--- src/rtl/spi2apb_bridge_if.sv ---
// APB bus between the SPI bridge (requester) and the APB completer.
interface spi2apb_bridge_if;
    logic [31:0] paddr;
    logic        psel;
    logic        penable;
    logic        pwrite;
    logic [31:0] pwdata;
    logic [31:0] prdata;
    logic        pready;
    logic        pslverr;

    modport master (
        output paddr, psel, penable, pwrite, pwdata,
        input  prdata, pready, pslverr
    );

    modport slave (
        input  paddr, psel, penable, pwrite, pwdata,
        output prdata, pready, pslverr
    );
endinterface

--- src/rtl/spi2apb_bridge.sv ---
// SPI mode-0 slave that turns 8-bit command frames into single APB reads/writes.
// SPI pins are oversampled in the pclk domain; sclk must be at most pclk/8.
module spi2apb_bridge #(
    parameter logic [31:0] ADDR_BASE = 32'h0000_0000
) (
    input  logic             pclk,
    input  logic             preset,
    input  logic             spi_sclk,
    input  logic             spi_cs_n,
    input  logic             spi_mosi,
    output logic             spi_miso,
    spi2apb_bridge_if.master apb,
    output logic             apb_err,
    output logic             frame_abort
);

    localparam int unsigned DATA_W = 32;
    localparam int unsigned IDX_W  = 7;
    localparam int unsigned CNT_W  = 6;

    localparam logic [CNT_W-1:0] CMD_LAST   = CNT_W'(7);
    localparam logic [CNT_W-1:0] DUMMY_BITS = CNT_W'(8);
    localparam logic [CNT_W-1:0] DATA_LAST  = CNT_W'(DATA_W - 1);

    typedef enum logic [2:0] {
        S_IDLE,
        S_CMD,
        S_WDATA,
        S_RDUMMY,
        S_RDATA,
        S_DONE
    } frame_state_e;

    typedef enum logic [1:0] {
        A_IDLE,
        A_SETUP,
        A_ACCESS
    } apb_state_e;

    // ------------------------------------------------------------------
    // Input synchronizers and edge detection
    // ------------------------------------------------------------------
    logic sclk_meta_q, sclk_sync_q, sclk_prev_q;
    logic cs_meta_q,   cs_sync_q,   cs_prev_q;
    logic mosi_meta_q, mosi_sync_q;

    always_ff @(posedge pclk) begin
        if (preset) begin
            sclk_meta_q <= 1'b0;
            sclk_sync_q <= 1'b0;
            sclk_prev_q <= 1'b0;
            cs_meta_q   <= 1'b1;
            cs_sync_q   <= 1'b1;
            cs_prev_q   <= 1'b1;
            mosi_meta_q <= 1'b0;
            mosi_sync_q <= 1'b0;
        end else begin
            sclk_meta_q <= spi_sclk;
            sclk_sync_q <= sclk_meta_q;
            sclk_prev_q <= sclk_sync_q;
            cs_meta_q   <= spi_cs_n;
            cs_sync_q   <= cs_meta_q;
            cs_prev_q   <= cs_sync_q;
            mosi_meta_q <= spi_mosi;
            mosi_sync_q <= mosi_meta_q;
        end
    end

    logic sclk_rise_c, sclk_fall_c, cs_fall_c;

    assign sclk_rise_c = sclk_sync_q & ~sclk_prev_q;
    assign sclk_fall_c = ~sclk_sync_q & sclk_prev_q;
    assign cs_fall_c   = cs_prev_q & ~cs_sync_q;

    // ------------------------------------------------------------------
    // Frame FSM
    // ------------------------------------------------------------------
    frame_state_e       fstate_q, fstate_d;
    logic [CNT_W-1:0]   bit_cnt_q, bit_cnt_d;
    logic [7:0]         cmd_q, cmd_d;
    logic [DATA_W-1:0]  shift_q, shift_d;
    logic               miso_q, miso_d;
    logic               abort_q, abort_d;

    logic               launch_c;
    logic               launch_wr_c;
    logic [IDX_W-1:0]   launch_idx_c;

    apb_state_e         astate_q, astate_d;
    logic [DATA_W-1:0]  rdata_q, rdata_d;
    logic               rvalid_q, rvalid_d;

    always_ff @(posedge pclk) begin
        if (preset) begin
            fstate_q  <= S_IDLE;
            bit_cnt_q <= '0;
            cmd_q     <= '0;
            shift_q   <= '0;
            miso_q    <= 1'b0;
            abort_q   <= 1'b0;
        end else begin
            fstate_q  <= fstate_d;
            bit_cnt_q <= bit_cnt_d;
            cmd_q     <= cmd_d;
            shift_q   <= shift_d;
            miso_q    <= miso_d;
            abort_q   <= abort_d;
        end
    end

    always_comb begin
        fstate_d     = fstate_q;
        bit_cnt_d    = bit_cnt_q;
        cmd_d        = cmd_q;
        shift_d      = shift_q;
        miso_d       = miso_q;
        abort_d      = 1'b0;
        launch_c     = 1'b0;
        launch_wr_c  = 1'b0;
        launch_idx_c = cmd_q[IDX_W-1:0];

        if (cs_sync_q) begin
            // CS released: any frame still collecting or returning bits is cut short
            fstate_d  = S_IDLE;
            bit_cnt_d = '0;
            miso_d    = 1'b0;
            if (fstate_q inside {S_CMD, S_WDATA, S_RDUMMY, S_RDATA}) begin
                abort_d = 1'b1;
            end
        end else begin
            unique case (fstate_q)
                S_IDLE: begin
                    miso_d = 1'b0;
                    if (cs_fall_c) begin
                        fstate_d  = S_CMD;
                        bit_cnt_d = '0;
                        cmd_d     = '0;
                        shift_d   = '0;
                    end
                end

                S_CMD: begin
                    miso_d = 1'b0;
                    if (sclk_rise_c) begin
                        cmd_d     = {cmd_q[6:0], mosi_sync_q};
                        bit_cnt_d = CNT_W'(bit_cnt_q + 1'b1);
                        if (bit_cnt_q == CMD_LAST) begin
                            bit_cnt_d = '0;
                            if (astate_q != A_IDLE) begin
                                fstate_d = S_DONE;
                                abort_d  = 1'b1;
                            end else if (cmd_d[7]) begin
                                fstate_d = S_WDATA;
                            end else begin
                                fstate_d     = S_RDUMMY;
                                launch_c     = 1'b1;
                                launch_idx_c = cmd_d[IDX_W-1:0];
                            end
                        end
                    end
                end

                S_WDATA: begin
                    miso_d = 1'b0;
                    if (sclk_rise_c) begin
                        shift_d   = {shift_q[DATA_W-2:0], mosi_sync_q};
                        bit_cnt_d = CNT_W'(bit_cnt_q + 1'b1);
                        if (bit_cnt_q == DATA_LAST) begin
                            bit_cnt_d = '0;
                            fstate_d  = S_DONE;
                            if (astate_q != A_IDLE) begin
                                abort_d = 1'b1;
                            end else begin
                                launch_c    = 1'b1;
                                launch_wr_c = 1'b1;
                            end
                        end
                    end
                end

                S_RDUMMY: begin
                    miso_d = 1'b0;
                    if (sclk_rise_c && (bit_cnt_q != DUMMY_BITS)) begin
                        bit_cnt_d = CNT_W'(bit_cnt_q + 1'b1);
                    end
                    // Read word is committed on the falling edge after the dummy byte
                    if (sclk_fall_c && (bit_cnt_q == DUMMY_BITS)) begin
                        fstate_d  = S_RDATA;
                        bit_cnt_d = '0;
                        if (rvalid_q) begin
                            shift_d = rdata_q;
                        end else begin
                            shift_d = '0;
                            abort_d = 1'b1;
                        end
                        miso_d = shift_d[DATA_W-1];
                    end
                end

                S_RDATA: begin
                    if (sclk_fall_c) begin
                        shift_d = {shift_q[DATA_W-2:0], 1'b0};
                        miso_d  = shift_q[DATA_W-2];
                    end
                    if (sclk_rise_c) begin
                        if (bit_cnt_q == DATA_LAST) begin
                            fstate_d  = S_DONE;
                            bit_cnt_d = '0;
                            miso_d    = 1'b0;
                        end else begin
                            bit_cnt_d = CNT_W'(bit_cnt_q + 1'b1);
                        end
                    end
                end

                S_DONE: begin
                    miso_d = 1'b0;
                end

                default: begin
                    fstate_d = S_IDLE;
                    miso_d   = 1'b0;
                end
            endcase
        end

        // Look one synchronizer stage ahead so miso is low in the same cycle CS reads high
        if (cs_meta_q) begin
            miso_d = 1'b0;
        end
    end

    assign spi_miso    = miso_q;
    assign frame_abort = abort_q;

    // ------------------------------------------------------------------
    // APB requester FSM
    // ------------------------------------------------------------------
    logic              psel_q, psel_d;
    logic              penable_q, penable_d;
    logic              pwrite_q, pwrite_d;
    logic [DATA_W-1:0] paddr_q, paddr_d;
    logic [DATA_W-1:0] pwdata_q, pwdata_d;
    logic              apb_err_q, apb_err_d;

    always_ff @(posedge pclk) begin
        if (preset) begin
            astate_q  <= A_IDLE;
            psel_q    <= 1'b0;
            penable_q <= 1'b0;
            pwrite_q  <= 1'b0;
            paddr_q   <= '0;
            pwdata_q  <= '0;
            rdata_q   <= '0;
            rvalid_q  <= 1'b0;
            apb_err_q <= 1'b0;
        end else begin
            astate_q  <= astate_d;
            psel_q    <= psel_d;
            penable_q <= penable_d;
            pwrite_q  <= pwrite_d;
            paddr_q   <= paddr_d;
            pwdata_q  <= pwdata_d;
            rdata_q   <= rdata_d;
            rvalid_q  <= rvalid_d;
            apb_err_q <= apb_err_d;
        end
    end

    always_comb begin
        astate_d  = astate_q;
        psel_d    = psel_q;
        penable_d = penable_q;
        pwrite_d  = pwrite_q;
        paddr_d   = paddr_q;
        pwdata_d  = pwdata_q;
        rdata_d   = rdata_q;
        rvalid_d  = rvalid_q;
        apb_err_d = 1'b0;

        unique case (astate_q)
            A_IDLE: begin
                psel_d    = 1'b0;
                penable_d = 1'b0;
                if (launch_c) begin
                    astate_d = A_SETUP;
                    psel_d   = 1'b1;
                    pwrite_d = launch_wr_c;
                    paddr_d  = ADDR_BASE + {23'h0, launch_idx_c, 2'b00};
                    rvalid_d = 1'b0;
                    if (launch_wr_c) begin
                        pwdata_d = shift_d;
                    end
                end
            end

            A_SETUP: begin
                astate_d  = A_ACCESS;
                penable_d = 1'b1;
            end

            A_ACCESS: begin
                if (apb.pready) begin
                    astate_d  = A_IDLE;
                    psel_d    = 1'b0;
                    penable_d = 1'b0;
                    apb_err_d = apb.pslverr;
                    if (!pwrite_q) begin
                        rdata_d  = apb.prdata;
                        rvalid_d = 1'b1;
                    end
                end
            end

            default: begin
                astate_d  = A_IDLE;
                psel_d    = 1'b0;
                penable_d = 1'b0;
            end
        endcase
    end

    assign apb.paddr   = paddr_q;
    assign apb.psel    = psel_q;
    assign apb.penable = penable_q;
    assign apb.pwrite  = pwrite_q;
    assign apb.pwdata  = pwdata_q;
    assign apb_err     = apb_err_q;

endmodule

--- src/flat_wrapper.sv ---
// flat-port wrapper written by rule: the top's interface ports become plain ports
module spi2apb_bridge_flat 
#(
    parameter logic [31:0] ADDR_BASE = 32'h0000_0000
)
  (pclk, preset, spi_sclk, spi_cs_n, spi_mosi, spi_miso, apb_err, frame_abort, apb_paddr, apb_psel, apb_penable, apb_pwrite, apb_pwdata, apb_prdata, apb_pready, apb_pslverr);
  spi2apb_bridge_if apb_i ();
  input  logic pclk;
  input  logic preset;
  input  logic spi_sclk;
  input  logic spi_cs_n;
  input  logic spi_mosi;
  output logic spi_miso;
  output logic apb_err;
  output logic frame_abort;
  output wire logic [$bits(apb_i.paddr)-1:0] apb_paddr;
  output wire logic [$bits(apb_i.psel)-1:0] apb_psel;
  output wire logic [$bits(apb_i.penable)-1:0] apb_penable;
  output wire logic [$bits(apb_i.pwrite)-1:0] apb_pwrite;
  output wire logic [$bits(apb_i.pwdata)-1:0] apb_pwdata;
  input wire logic [$bits(apb_i.prdata)-1:0] apb_prdata;
  input wire logic [$bits(apb_i.pready)-1:0] apb_pready;
  input wire logic [$bits(apb_i.pslverr)-1:0] apb_pslverr;
  assign apb_paddr = apb_i.paddr;
  assign apb_psel = apb_i.psel;
  assign apb_penable = apb_i.penable;
  assign apb_pwrite = apb_i.pwrite;
  assign apb_pwdata = apb_i.pwdata;
  assign apb_i.prdata = apb_prdata;
  assign apb_i.pready = apb_pready;
  assign apb_i.pslverr = apb_pslverr;
  spi2apb_bridge #(.ADDR_BASE(ADDR_BASE)) u_core (.pclk(pclk), .preset(preset), .spi_sclk(spi_sclk), .spi_cs_n(spi_cs_n), .spi_mosi(spi_mosi), .spi_miso(spi_miso), .apb(apb_i), .apb_err(apb_err), .frame_abort(frame_abort));
endmodule
--- config.mk ---
export PLATFORM = asap7
export DESIGN_NAME = spi2apb_bridge_flat
export DESIGN_NICKNAME = d
export VERILOG_FILES = /design/src/rtl/spi2apb_bridge_if.sv /design/src/rtl/spi2apb_bridge.sv /design/src/flat_wrapper.sv
export SDC_FILE = /design/constraint.sdc
export NUM_CORES = 1
export LEC_CHECK = 0
export BUFFER_PORTS_ARGS = -buffer_cell BUFx2_ASAP7_75t_R
export CORE_ASPECT_RATIO = 0.9
export CORE_MARGIN = 1.2
export CORE_UTILIZATION = 30
export CORNER = TC
export DETAILED_ROUTE_END_ITERATION = 16
export SYNTH_ARGS = -nofsm -noshare
export SYNTH_HDL_FRONTEND = slang
export SYNTH_SLANG_ARGS = --single-unit
--- constraint.sdc ---
# times in ps, capacitances in fF
create_clock -name pclk -period 290 [get_ports pclk]
set_input_delay 14.5 -clock pclk [delete_from_list [all_inputs] [get_ports pclk]]
set_output_delay 14.5 -clock pclk [all_outputs]
set_load 1 [all_outputs]
Yosys cells after proc, flatten, opt, wreduce, memory -nomap -nowiden
Cells that the tools add are included.
- bits of input ports: 39
- logic and storage cells: 148
- register bits: 136
- output and inout port bits: 70
- reductions and logical operators: 22
- $add $sub $neg: 1
- multiplexer cells: 70
- bitwise operators: 11
- equal/unequal tests: 21
- operators by type and width (kind ; count):
    $mux 32 ; 6
    $pmux 32 s4 ; 1
    $mux 7 ; 8
    $mux 6 ; 7
    $mux 1 ; 29
    $pmux 6 s4 ; 1
    $mux 3 ; 7
    $pmux 3 s5 ; 1
    $pmux 7 s2 ; 1
    $ne 2x1->1 const B ; 5
    $ne 2x2->1 const B ; 4
    $not 1->1 ; 8
    $pmux 1 s2 ; 4
    $reduce_and 4->1 ; 2
    $reduce_bool 4->1 ; 2
    $reduce_and 7->1 ; 1
    $add 6x1->6 const B ; 1
    $eq 3x2->1 const B ; 2
    $eq 3x3->1 const B ; 2
    $eq 6x3->1 const B ; 1
    $eq 6x4->1 const B ; 1
    $eq 6x5->1 const B ; 1
    $ne 6x4->1 const B ; 1
    $pmux 1 s3 ; 2
    other kinds (16) ; 27

Longest topological paths before layout
Gate-level depths: netlist (run 1).
- depth in word-level cells: 8
- mapped depth: 8
- depth with buffers taken out: 6

Least setup slack after synthesis (run 1)
Ideal clock, no wire load.
- path kind: register -> register
- start: register u_core.bit_cnt_q[1]
- end: register u_core.bit_cnt_q[3]
- path slack: -22.5 ps
- library setup time: 17.9 ps
- arrival: 294.6 ps
- required time: 272.1 ps
- period minus slack after synthesis: 312.5 ps
- stages on the path, launching flop included: 8
- cells stage by stage: DFFHQNx1 > AND4x2 > AND5x2 > OR2x4 > OA211x2 > BUFx3 > AND4x1 > OA21x2
- cells in the longest elaborated chain, start to end: 4
- elaborated cells on any way between the ends: 16
- those cells by class: add/sub: 1; eq/ne: 5; mux: 7; reduce/logical: 3
- RTL lines (item ; line ; text):
    start: declaration ; spi2apb_bridge.sv:79 ; logic [CNT_W-1:0] bit_cnt_q, bit_cnt_d;
    start signal: assignment ; spi2apb_bridge.sv:103 ; bit_cnt_q <= bit_cnt_d;
    $add 6x1->6 (tied with other cells) ; n/a ;
    $mux 6 (tied with other cells) ; spi2apb_bridge.sv:147 ; if (bit_cnt_q == CMD_LAST) begin
    $mux 6 (tied with other cells) ; spi2apb_bridge.sv:144 ; if (sclk_rise_c) begin
    $pmux 6 s4 / $reduce_and 5->1 (equally long branches) ; n/a ;
Several ways; a longest one is shown, not always the timed one. The select of a mux whose other input is x is not followed.
A chain may end at the register's enable or synchronous reset.

Final worst setup path (run 1)
- start: register u_core.bit_cnt_q[4]
- end: register u_core.shift_q[31]
- cells in the longest elaborated chain, start to end: 5
- RTL lines (item ; line ; text):
    $eq 6x4->1 ; spi2apb_bridge.sv:187 ; if (sclk_fall_c && (bit_cnt_q == DUMMY_BITS)) begin
    $logic_and 1x1->1 ; spi2apb_bridge.sv:187 ;
    $mux 32 ; spi2apb_bridge.sv:187 ;
    $pmux 32 s4 ; spi2apb_bridge.sv:131 ; unique case (fstate_q)
    $mux 32 ; spi2apb_bridge.sv:122 ; if (cs_sync_q) begin
    end signal: assignment ; spi2apb_bridge.sv:105 ; shift_q <= shift_d;
    end: declaration ; spi2apb_bridge.sv:81 ; logic [DATA_W-1:0] shift_q, shift_d;
No other way between the ends.

==> run summary, run 1 <==
area leader, netlist: DFFHQNx1
top-count cell post-synth: DFFHQNx1
Antenna Nets Post-Route: 0
r2r setup slk: -7 ps
area of the die: 380.3 um^2
largest net degree at the start of global routing: 45
run status: complete, but fails checks
Vias: 6616
Cells after DPL: 840
Syn Inst Count: 636
RSZ-0062 raised after global routing: yes
worst r2r dst: u_core.shift_q[31]
hold path depth: 6
Die Ht: 18.62 um
Synth Cell Area: 87.70 um^2
Syn Area/Cell: 0.1379 um^2
CTS max path bufs: 2
drt total wl: 2030 um
Die W: 20.42 um
final hold slack: 2.721 ps
Final Slew Violations: 0
maxcap violations: 0
CTS root buf: BUFx4
Clock Latency Late Sink: 90 ps
commonest cells in the synthesized netlist: DFFHQNx1 (136), INVx1 (65), BUFx2 (56), AO21x1 (51), NOR2x1 (48)
period utilization: 1.024
number of global-route vias before repair: 6100
PnR worst setup slack: -6.939 ps
ant diodes: 0
Static Leak: 119.5 nW
worst hold path class: input port to flip-flop
DP Wirelength: 1328 um
worst reg2reg startpoint: u_core.bit_cnt_q[4]
register area share after synthesis: 0.4522
DRC: 0
H-tree depth: 4
Nets: 912
Layout Cells excl Fill: 1004
Ports: 109
critical path endpoint category: flip-flop
CTS sink count: 136
Final Critical Period: 296.9 ps
TritonCTS Buffers: 17
total grt overflow: 0
CTS tree: done
fmax: 3368 MHz
FF+latch count, synth: 136
clock transition at the registers of the reported paths: 16 ps
Multi-input gate area: 39.93 um^2
Ys Warns: 1
worst reg-to-reg path cell count: 7
Startpoint Class: flip-flop
Worst VDD drop: 3.585 mV
final RePlAce weighted congestion: 0.5202
pwr/cell area: 10650 mW/mm^2
Req. time, crit path: 364 ps
Critical Path AT: 371 ps
CP Max Fanout: 15
Final Hold Viols: 0
Async SR Flop Fraction: 0
share of the synthesized area in the top cell type: 0.4522
WL/cell: 2.022 um
Core Region: 285.6 um^2
Pwr Total: 0.001220 W
Pre-Repair DR Iteration Count: 4
Rows: 59
WS Path Type: flip-flop to flip-flop
Tot GR Track Use: 0.06473
register area: 39.67 um^2
Netlist cell types: 37
Port Buffers: 83
setup violators final: 49
failing checks: negative setup slack
Setup Skew: 10.60 ps
Hold Path End: u_core.apb.penable
1st-iter DRT viols: 195
share of cells above drive strength 1: 0.4887
synth-to-layout area growth: 30.54%
Initial Utilization: 0.3071
first-pass GRT wire length: 3114 um
filler cell count: 1385
post-DR vias/cell: 6.590
dominant cells by area after synthesis: DFFHQNx1 (45%), OA222x2 (6.2%), AOI21x1 (5.9%)
Relative slew margins: 0.6415
ys flop type: DFFHQNx1
Tightest Pin Transition: 114.7 ps
worst hold path startpoint: apb_pready
-- timing repair --
action	in CTS	in global routing
setup buffers	0	13
hold endpoints to repair	55	0
pin swaps	2	8
hold buffers	117	0
resized for setup	5	6
endpoints found under the setup margin	36	91
cloned	0	2
-- cells by family after synthesis --
logic type | count (synthesis) | synth area share
xor+xnor | 1 | 0.001829
simple gates | 152 | 0.1609
other cells | 1 | 0.0004988
flops | 136 | 0.4522
buf+inv | 134 | 0.09676
compound gates | 212 | 0.2878
-- per-stage QoR --
step	instance area, um^2	utilization	setup TNS, ps	setup WS [ps]
after floorplan	88.95	-	-264.0	-4.842
final	114.5	0.4009	-141.7	-6.939
after global placement	97.72	0.3421	-0.7404	-0.7404
after CTS	112.9	0.3953	-33.62	-2.575
after detailed placement	97.72	0.3421	-0.5513	-0.5513
after global routing	114.5	0.4009	-484.4	-11.82
-- registers in the layout (all words and copies together) (netlist names), 2 cells and up --
name / flops
u_core.rdata_q: 32
u_core.bit_cnt_q: 6
u_core.apb.pwdata: 32
u_core.shift_q: 32
u_core.fstate_q: 3
u_core.apb.paddr: 7
u_core.astate_q: 2
u_core.cmd_q: 7
-- critical path, stage by stage, from the launching register on --
cell and delay (ps):
DFFHQNx1 55, AND4x2 42, AND5x2 40, OA21x2 27, OA211x2 34, BUFx6f 25
OA222x2 41, NOR2x1 11
-- worst max path at each step --
stage / startpoint / endpoint / slack, ps / depth (start not counted)
finish: u_core.bit_cnt_q[4] / u_core.shift_q[31] / -7 / 7
CTS: u_core.bit_cnt_q[2] / u_core.shift_q[3] / -3 / 7
detailed placement: u_core.fstate_q[0] / u_core.apb.psel / -0.6 / 6
global route: u_core.bit_cnt_q[2] / u_core.shift_q[24] / -12 / 7
floorplan: u_core.fstate_q[2] / u_core.apb.pwdata[23] / -5 / 7
global placement: u_core.fstate_q[2] / u_core.apb.psel / -0.7 / 6
-- metal layers --
layer / up-vias / track usage / wire length [um] / part of all wire
M1: 2659 / - / - / -
M2: 3542 / 0.1611 / 900 / 0.44
M3: 356 / 0.1144 / 885 / 0.44
M4: 59 / 0.02294 / 181 / 0.089
M5: 0 / 0.02084 / 62 / 0.031
M6: 0 / 0 / 0 / 0
M7: - / 0 / 0 / 0
-- cell usage in the layout (no fill, tap or decap), drive strengths merged, types with 7 or more instances in the layout --
master,instances
AND2,14
TIELO,25
BUF,283
OR3,13
NAND2,42
AND3,11
OR2,7
OA22,7
AO21,51
AND4,11
INV,72
OA21,29
AOI21,44
OA222,31
DFFHQN,136
OA211,37
NOR2,48
-- cell type report --
type	count	area share
clock buffers	21	0.03910
clock inverters	11	0.01758
inverters	65	0.02509
multi-input cells	366	0.3488
flip-flops and latches	136	0.3465
well taps	118	0.03006
tie cells	25	0.009552
repair buffers	262	0.1833
-- power breakdown --
group	total (W)	internal [W]	switching, W	leakage, nW
Combinational	0.0000548	0.0000281	0.0000267	81.4
Clock	0.000606	0.000347	0.000259	8.21
Sequential	0.000559	0.000557	0.00000121	29.8
Total	0.00122	0.000932	0.000287	119
Note: power is estimated with default switching activity, not from simulation.
==> inputs of run 2 (changes only) <==
--- a/config.mk
+++ b/config.mk
@@ -11,6 +11,7 @@
 export CORE_UTILIZATION = 30
 export CORNER = TC
 export DETAILED_ROUTE_END_ITERATION = 16
+export GPL_TIMING_DRIVEN = 0
 export SYNTH_ARGS = -nofsm -noshare
 export SYNTH_HDL_FRONTEND = slang
 export SYNTH_SLANG_ARGS = --single-unit
==> run summary, run 2 (synthesis gave the netlist of run 1 again) <==
maxcap violations: 0 (unchanged)
WS Path Type: flip-flop to flip-flop
first-pass GRT wire length: 3213 um (+3.2%)
most frequent cells in the layout: BUFx2 (251), DFFHQNx1 (135), INVx1 (60), AO21x1 (51), NOR2x1 (48)
Worst VDD drop: 4.781 mV (+33%)
final hold slack: 4.646 ps (+1.924 ps)
Nets: 947 (+3.8%)
Crit path largest cell delay: 56 ps (about the same)
DP Wirelength: 1420 um (+6.9%)
register area: 39.67 um^2 (unchanged)
Port Buffers: 83 (unchanged)
Tightest Pin Transition: 68.71 ps (-46.00 ps)
largest net degree at the start of global routing: 17 (-62%)
worst reg-to-reg path cell count: 8 (+1)
Startpoint Class: flip-flop
Critical Path AT: 387 ps (+16 ps)
WL/cell: 2.031 um (+0.44%)
worst r2r dst: u_core.shift_q[21]
filler cell count: 1355 (-2.2%)
Antenna Nets Post-Route: 0 (unchanged)
Seq pwr share: 0.428 (-0.030)
CTS sink count: 136 (unchanged)
worst reg2reg startpoint: u_core.bit_cnt_q[0]
Final Cell Area: 117.6 um^2 (+2.7%)
CTS tree: done
ant diodes: 0 (unchanged)
fmax: 3195 MHz (-5.1%)
Die W: 20.42 um (unchanged)
Pre-Repair DR Iteration Count: 4 (unchanged)
Die Ht: 18.62 um (unchanged)
Final Slew Violations: 0 (unchanged)
Core Region: 285.6 um^2 (unchanged)
Final Hold Viols: 0 (unchanged)
RSZ-0062 raised after global routing: yes
Multi-input gate area: 40.39 um^2 (+1.1%)
final RePlAce weighted congestion: 0.5493 (+5.6%)
total grt overflow: 0 (unchanged)
Final Critical Period: 313.0 ps (+16.09 ps)
area of the die: 380.3 um^2 (unchanged)
P_int: 0.001028 W (+10%)
H-tree depth: 4 (unchanged)
switching fraction of total power: 0.2128 (-0.02260)
DRC: 0 (unchanged)
Finished Core Util: 0.4117 (+0.01082)
setup violators final: 73 (+49%)
CP endpoint: u_core.shift_q[21]
Pwr Total: 0.001306 W (+7.1%)
Slowest-stage cell, CP: DFFHQNx1
run status: complete, but fails checks
pwr/cell area: 11110 mW/mm^2 (+4.2%)
TritonCTS Buffers: 17 (unchanged)
Ports: 109 (unchanged)
share of cells above drive strength 1: 0.5168 (+0.02812)
Vias: 6806 (+2.9%)
number of global-route vias before repair: 6283 (+3.0%)
Most common cell on crit path: BUFx6f
clock transition at the registers of the reported paths: 17 ps (about the same)
PnR worst setup slack: -23.02 ps (-16.09 ps)
area post-placement: 98.44 um^2 (+0.75%)
Req. time, crit path: 364 ps (about the same)
Clock Latency Late Sink: 89 ps (about the same)
most common cell after layout, fill and taps aside: BUFx2
synth-to-layout area growth: 34.06%
period utilization: 1.079 (+0.05547)
drt total wl: 2110 um (+3.9%)
Relative slew margins: 0.7853 (+0.1437)
critical path endpoint category: flip-flop
Setup Skew: 9.506 ps (-1.092 ps)
Static Leak: 122.7 nW (+2.7%)
Rows: 59 (unchanged)
r2r setup slk: -23 ps (-16 ps)
Tot GR Track Use: 0.06687 (+0.002135)
Initial Utilization: 0.3071 (unchanged)
combinational share of power: 0.053 (+0.008)
CP Max Fanout: 10 (-5)
CTS root buf: BUFx4
CTS max path bufs: 2 (unchanged)
1st-iter DRT viols: 128 (-34%)
clock power share: 0.519 (+0.022)
post-DR vias/cell: 6.551 (-0.59%)
startpoint of the worst setup timing path: u_core.bit_cnt_q[0]
cell chain of the critical path: BUFx6f -> AND4x2 -> AND5x2 -> OA21x2 -> OA211x2 -> BUFx6f -> OA222x2 -> NOR2x1
failing checks: negative setup slack
worst hold path class: input port to flip-flop
NetSw: 0.0002779 W (-3.2%)
run 2: worst min path at each step:
| stage | start | endpoint | slack [ps] | cells past startpoint |
|---|---|---|---|---|
| after floorplan | apb_pslverr | u_core.apb_err | 17 | 1 |
| after global placement | spi_mosi | u_core.mosi_meta_q | 38 | 2 |
| after detailed placement | apb_pslverr | u_core.apb_err | 38 | 2 |
| after CTS | spi_cs_n | u_core.cs_meta_q | 0.9 | 5 |
| after global routing | apb_pready | u_core.apb.penable | 3 | 6 |
| final | apb_pready | u_core.apb.penable | 5 | 6 |
run 2: power by group through the flow:
stage,Sequential [W],Clock [W],Combinational [W]
after floorplan,0.000577,0,0.0000277
after global placement,0.000578,0,0.0000416
after detailed placement,0.000578,0,0.0000415
after CTS,0.000560,0.000683,0.0000668
after global routing,0.000558,0.000701,0.0000732
final,0.000559,0.000677,0.0000694
run 2: per-stage QoR:
stage / instances / TNS (ps) / worst slack (ps)
after floorplan: 660 / -264.0 / -4.842
after global placement: 861 / -2371 / -42.93
after detailed placement: 861 / -2235 / -38.54
after CTS: 1020 / -1315 / -23.04
after global routing: 1039 / -1869 / -29.71
final: 1039 / -1325 / -23.02
run 2: layer usage:
metal,vias to the layer above,part of all wire,wire length [um],global-route usage
M1,2726,-,-,-
M2,3664,0.45,943,0.1667
M3,335,0.43,910,0.1186
M4,81,0.087,184,0.02305
M5,0,0.034,71,0.02127
M6,0,0,0,0
M7,-,0,0,0
run 2: final cells by class:
cell class,instances,share of cell area
multi-input combinational,366,0.3435
sequential,136,0.3374
timing repair buffer,228,0.1489
buffer,69,0.05022
clock buffer,25,0.04861
tap,118,0.02927
inverter,65,0.02493
tie,25,0.009301
clock inverter,7,0.007813
run 2: timing repair:
action,in CTS,in global routing
pin swaps,6,12
hold buffers,115,1
gates cloned,2,2
setup endpoints to repair,80,119
setup buffers,10,16
hold endpoints to repair,63,1
resized for setup,14,24
run 2: critical path: cells and delay by family (launching register included):
family | cells | cell delay (ps)
buffers and inverters | 2 | 49
flip-flops | 1 | 56
AND/OR/NAND/NOR | 3 | 87
AO/OA/AOI/OAI | 3 | 107
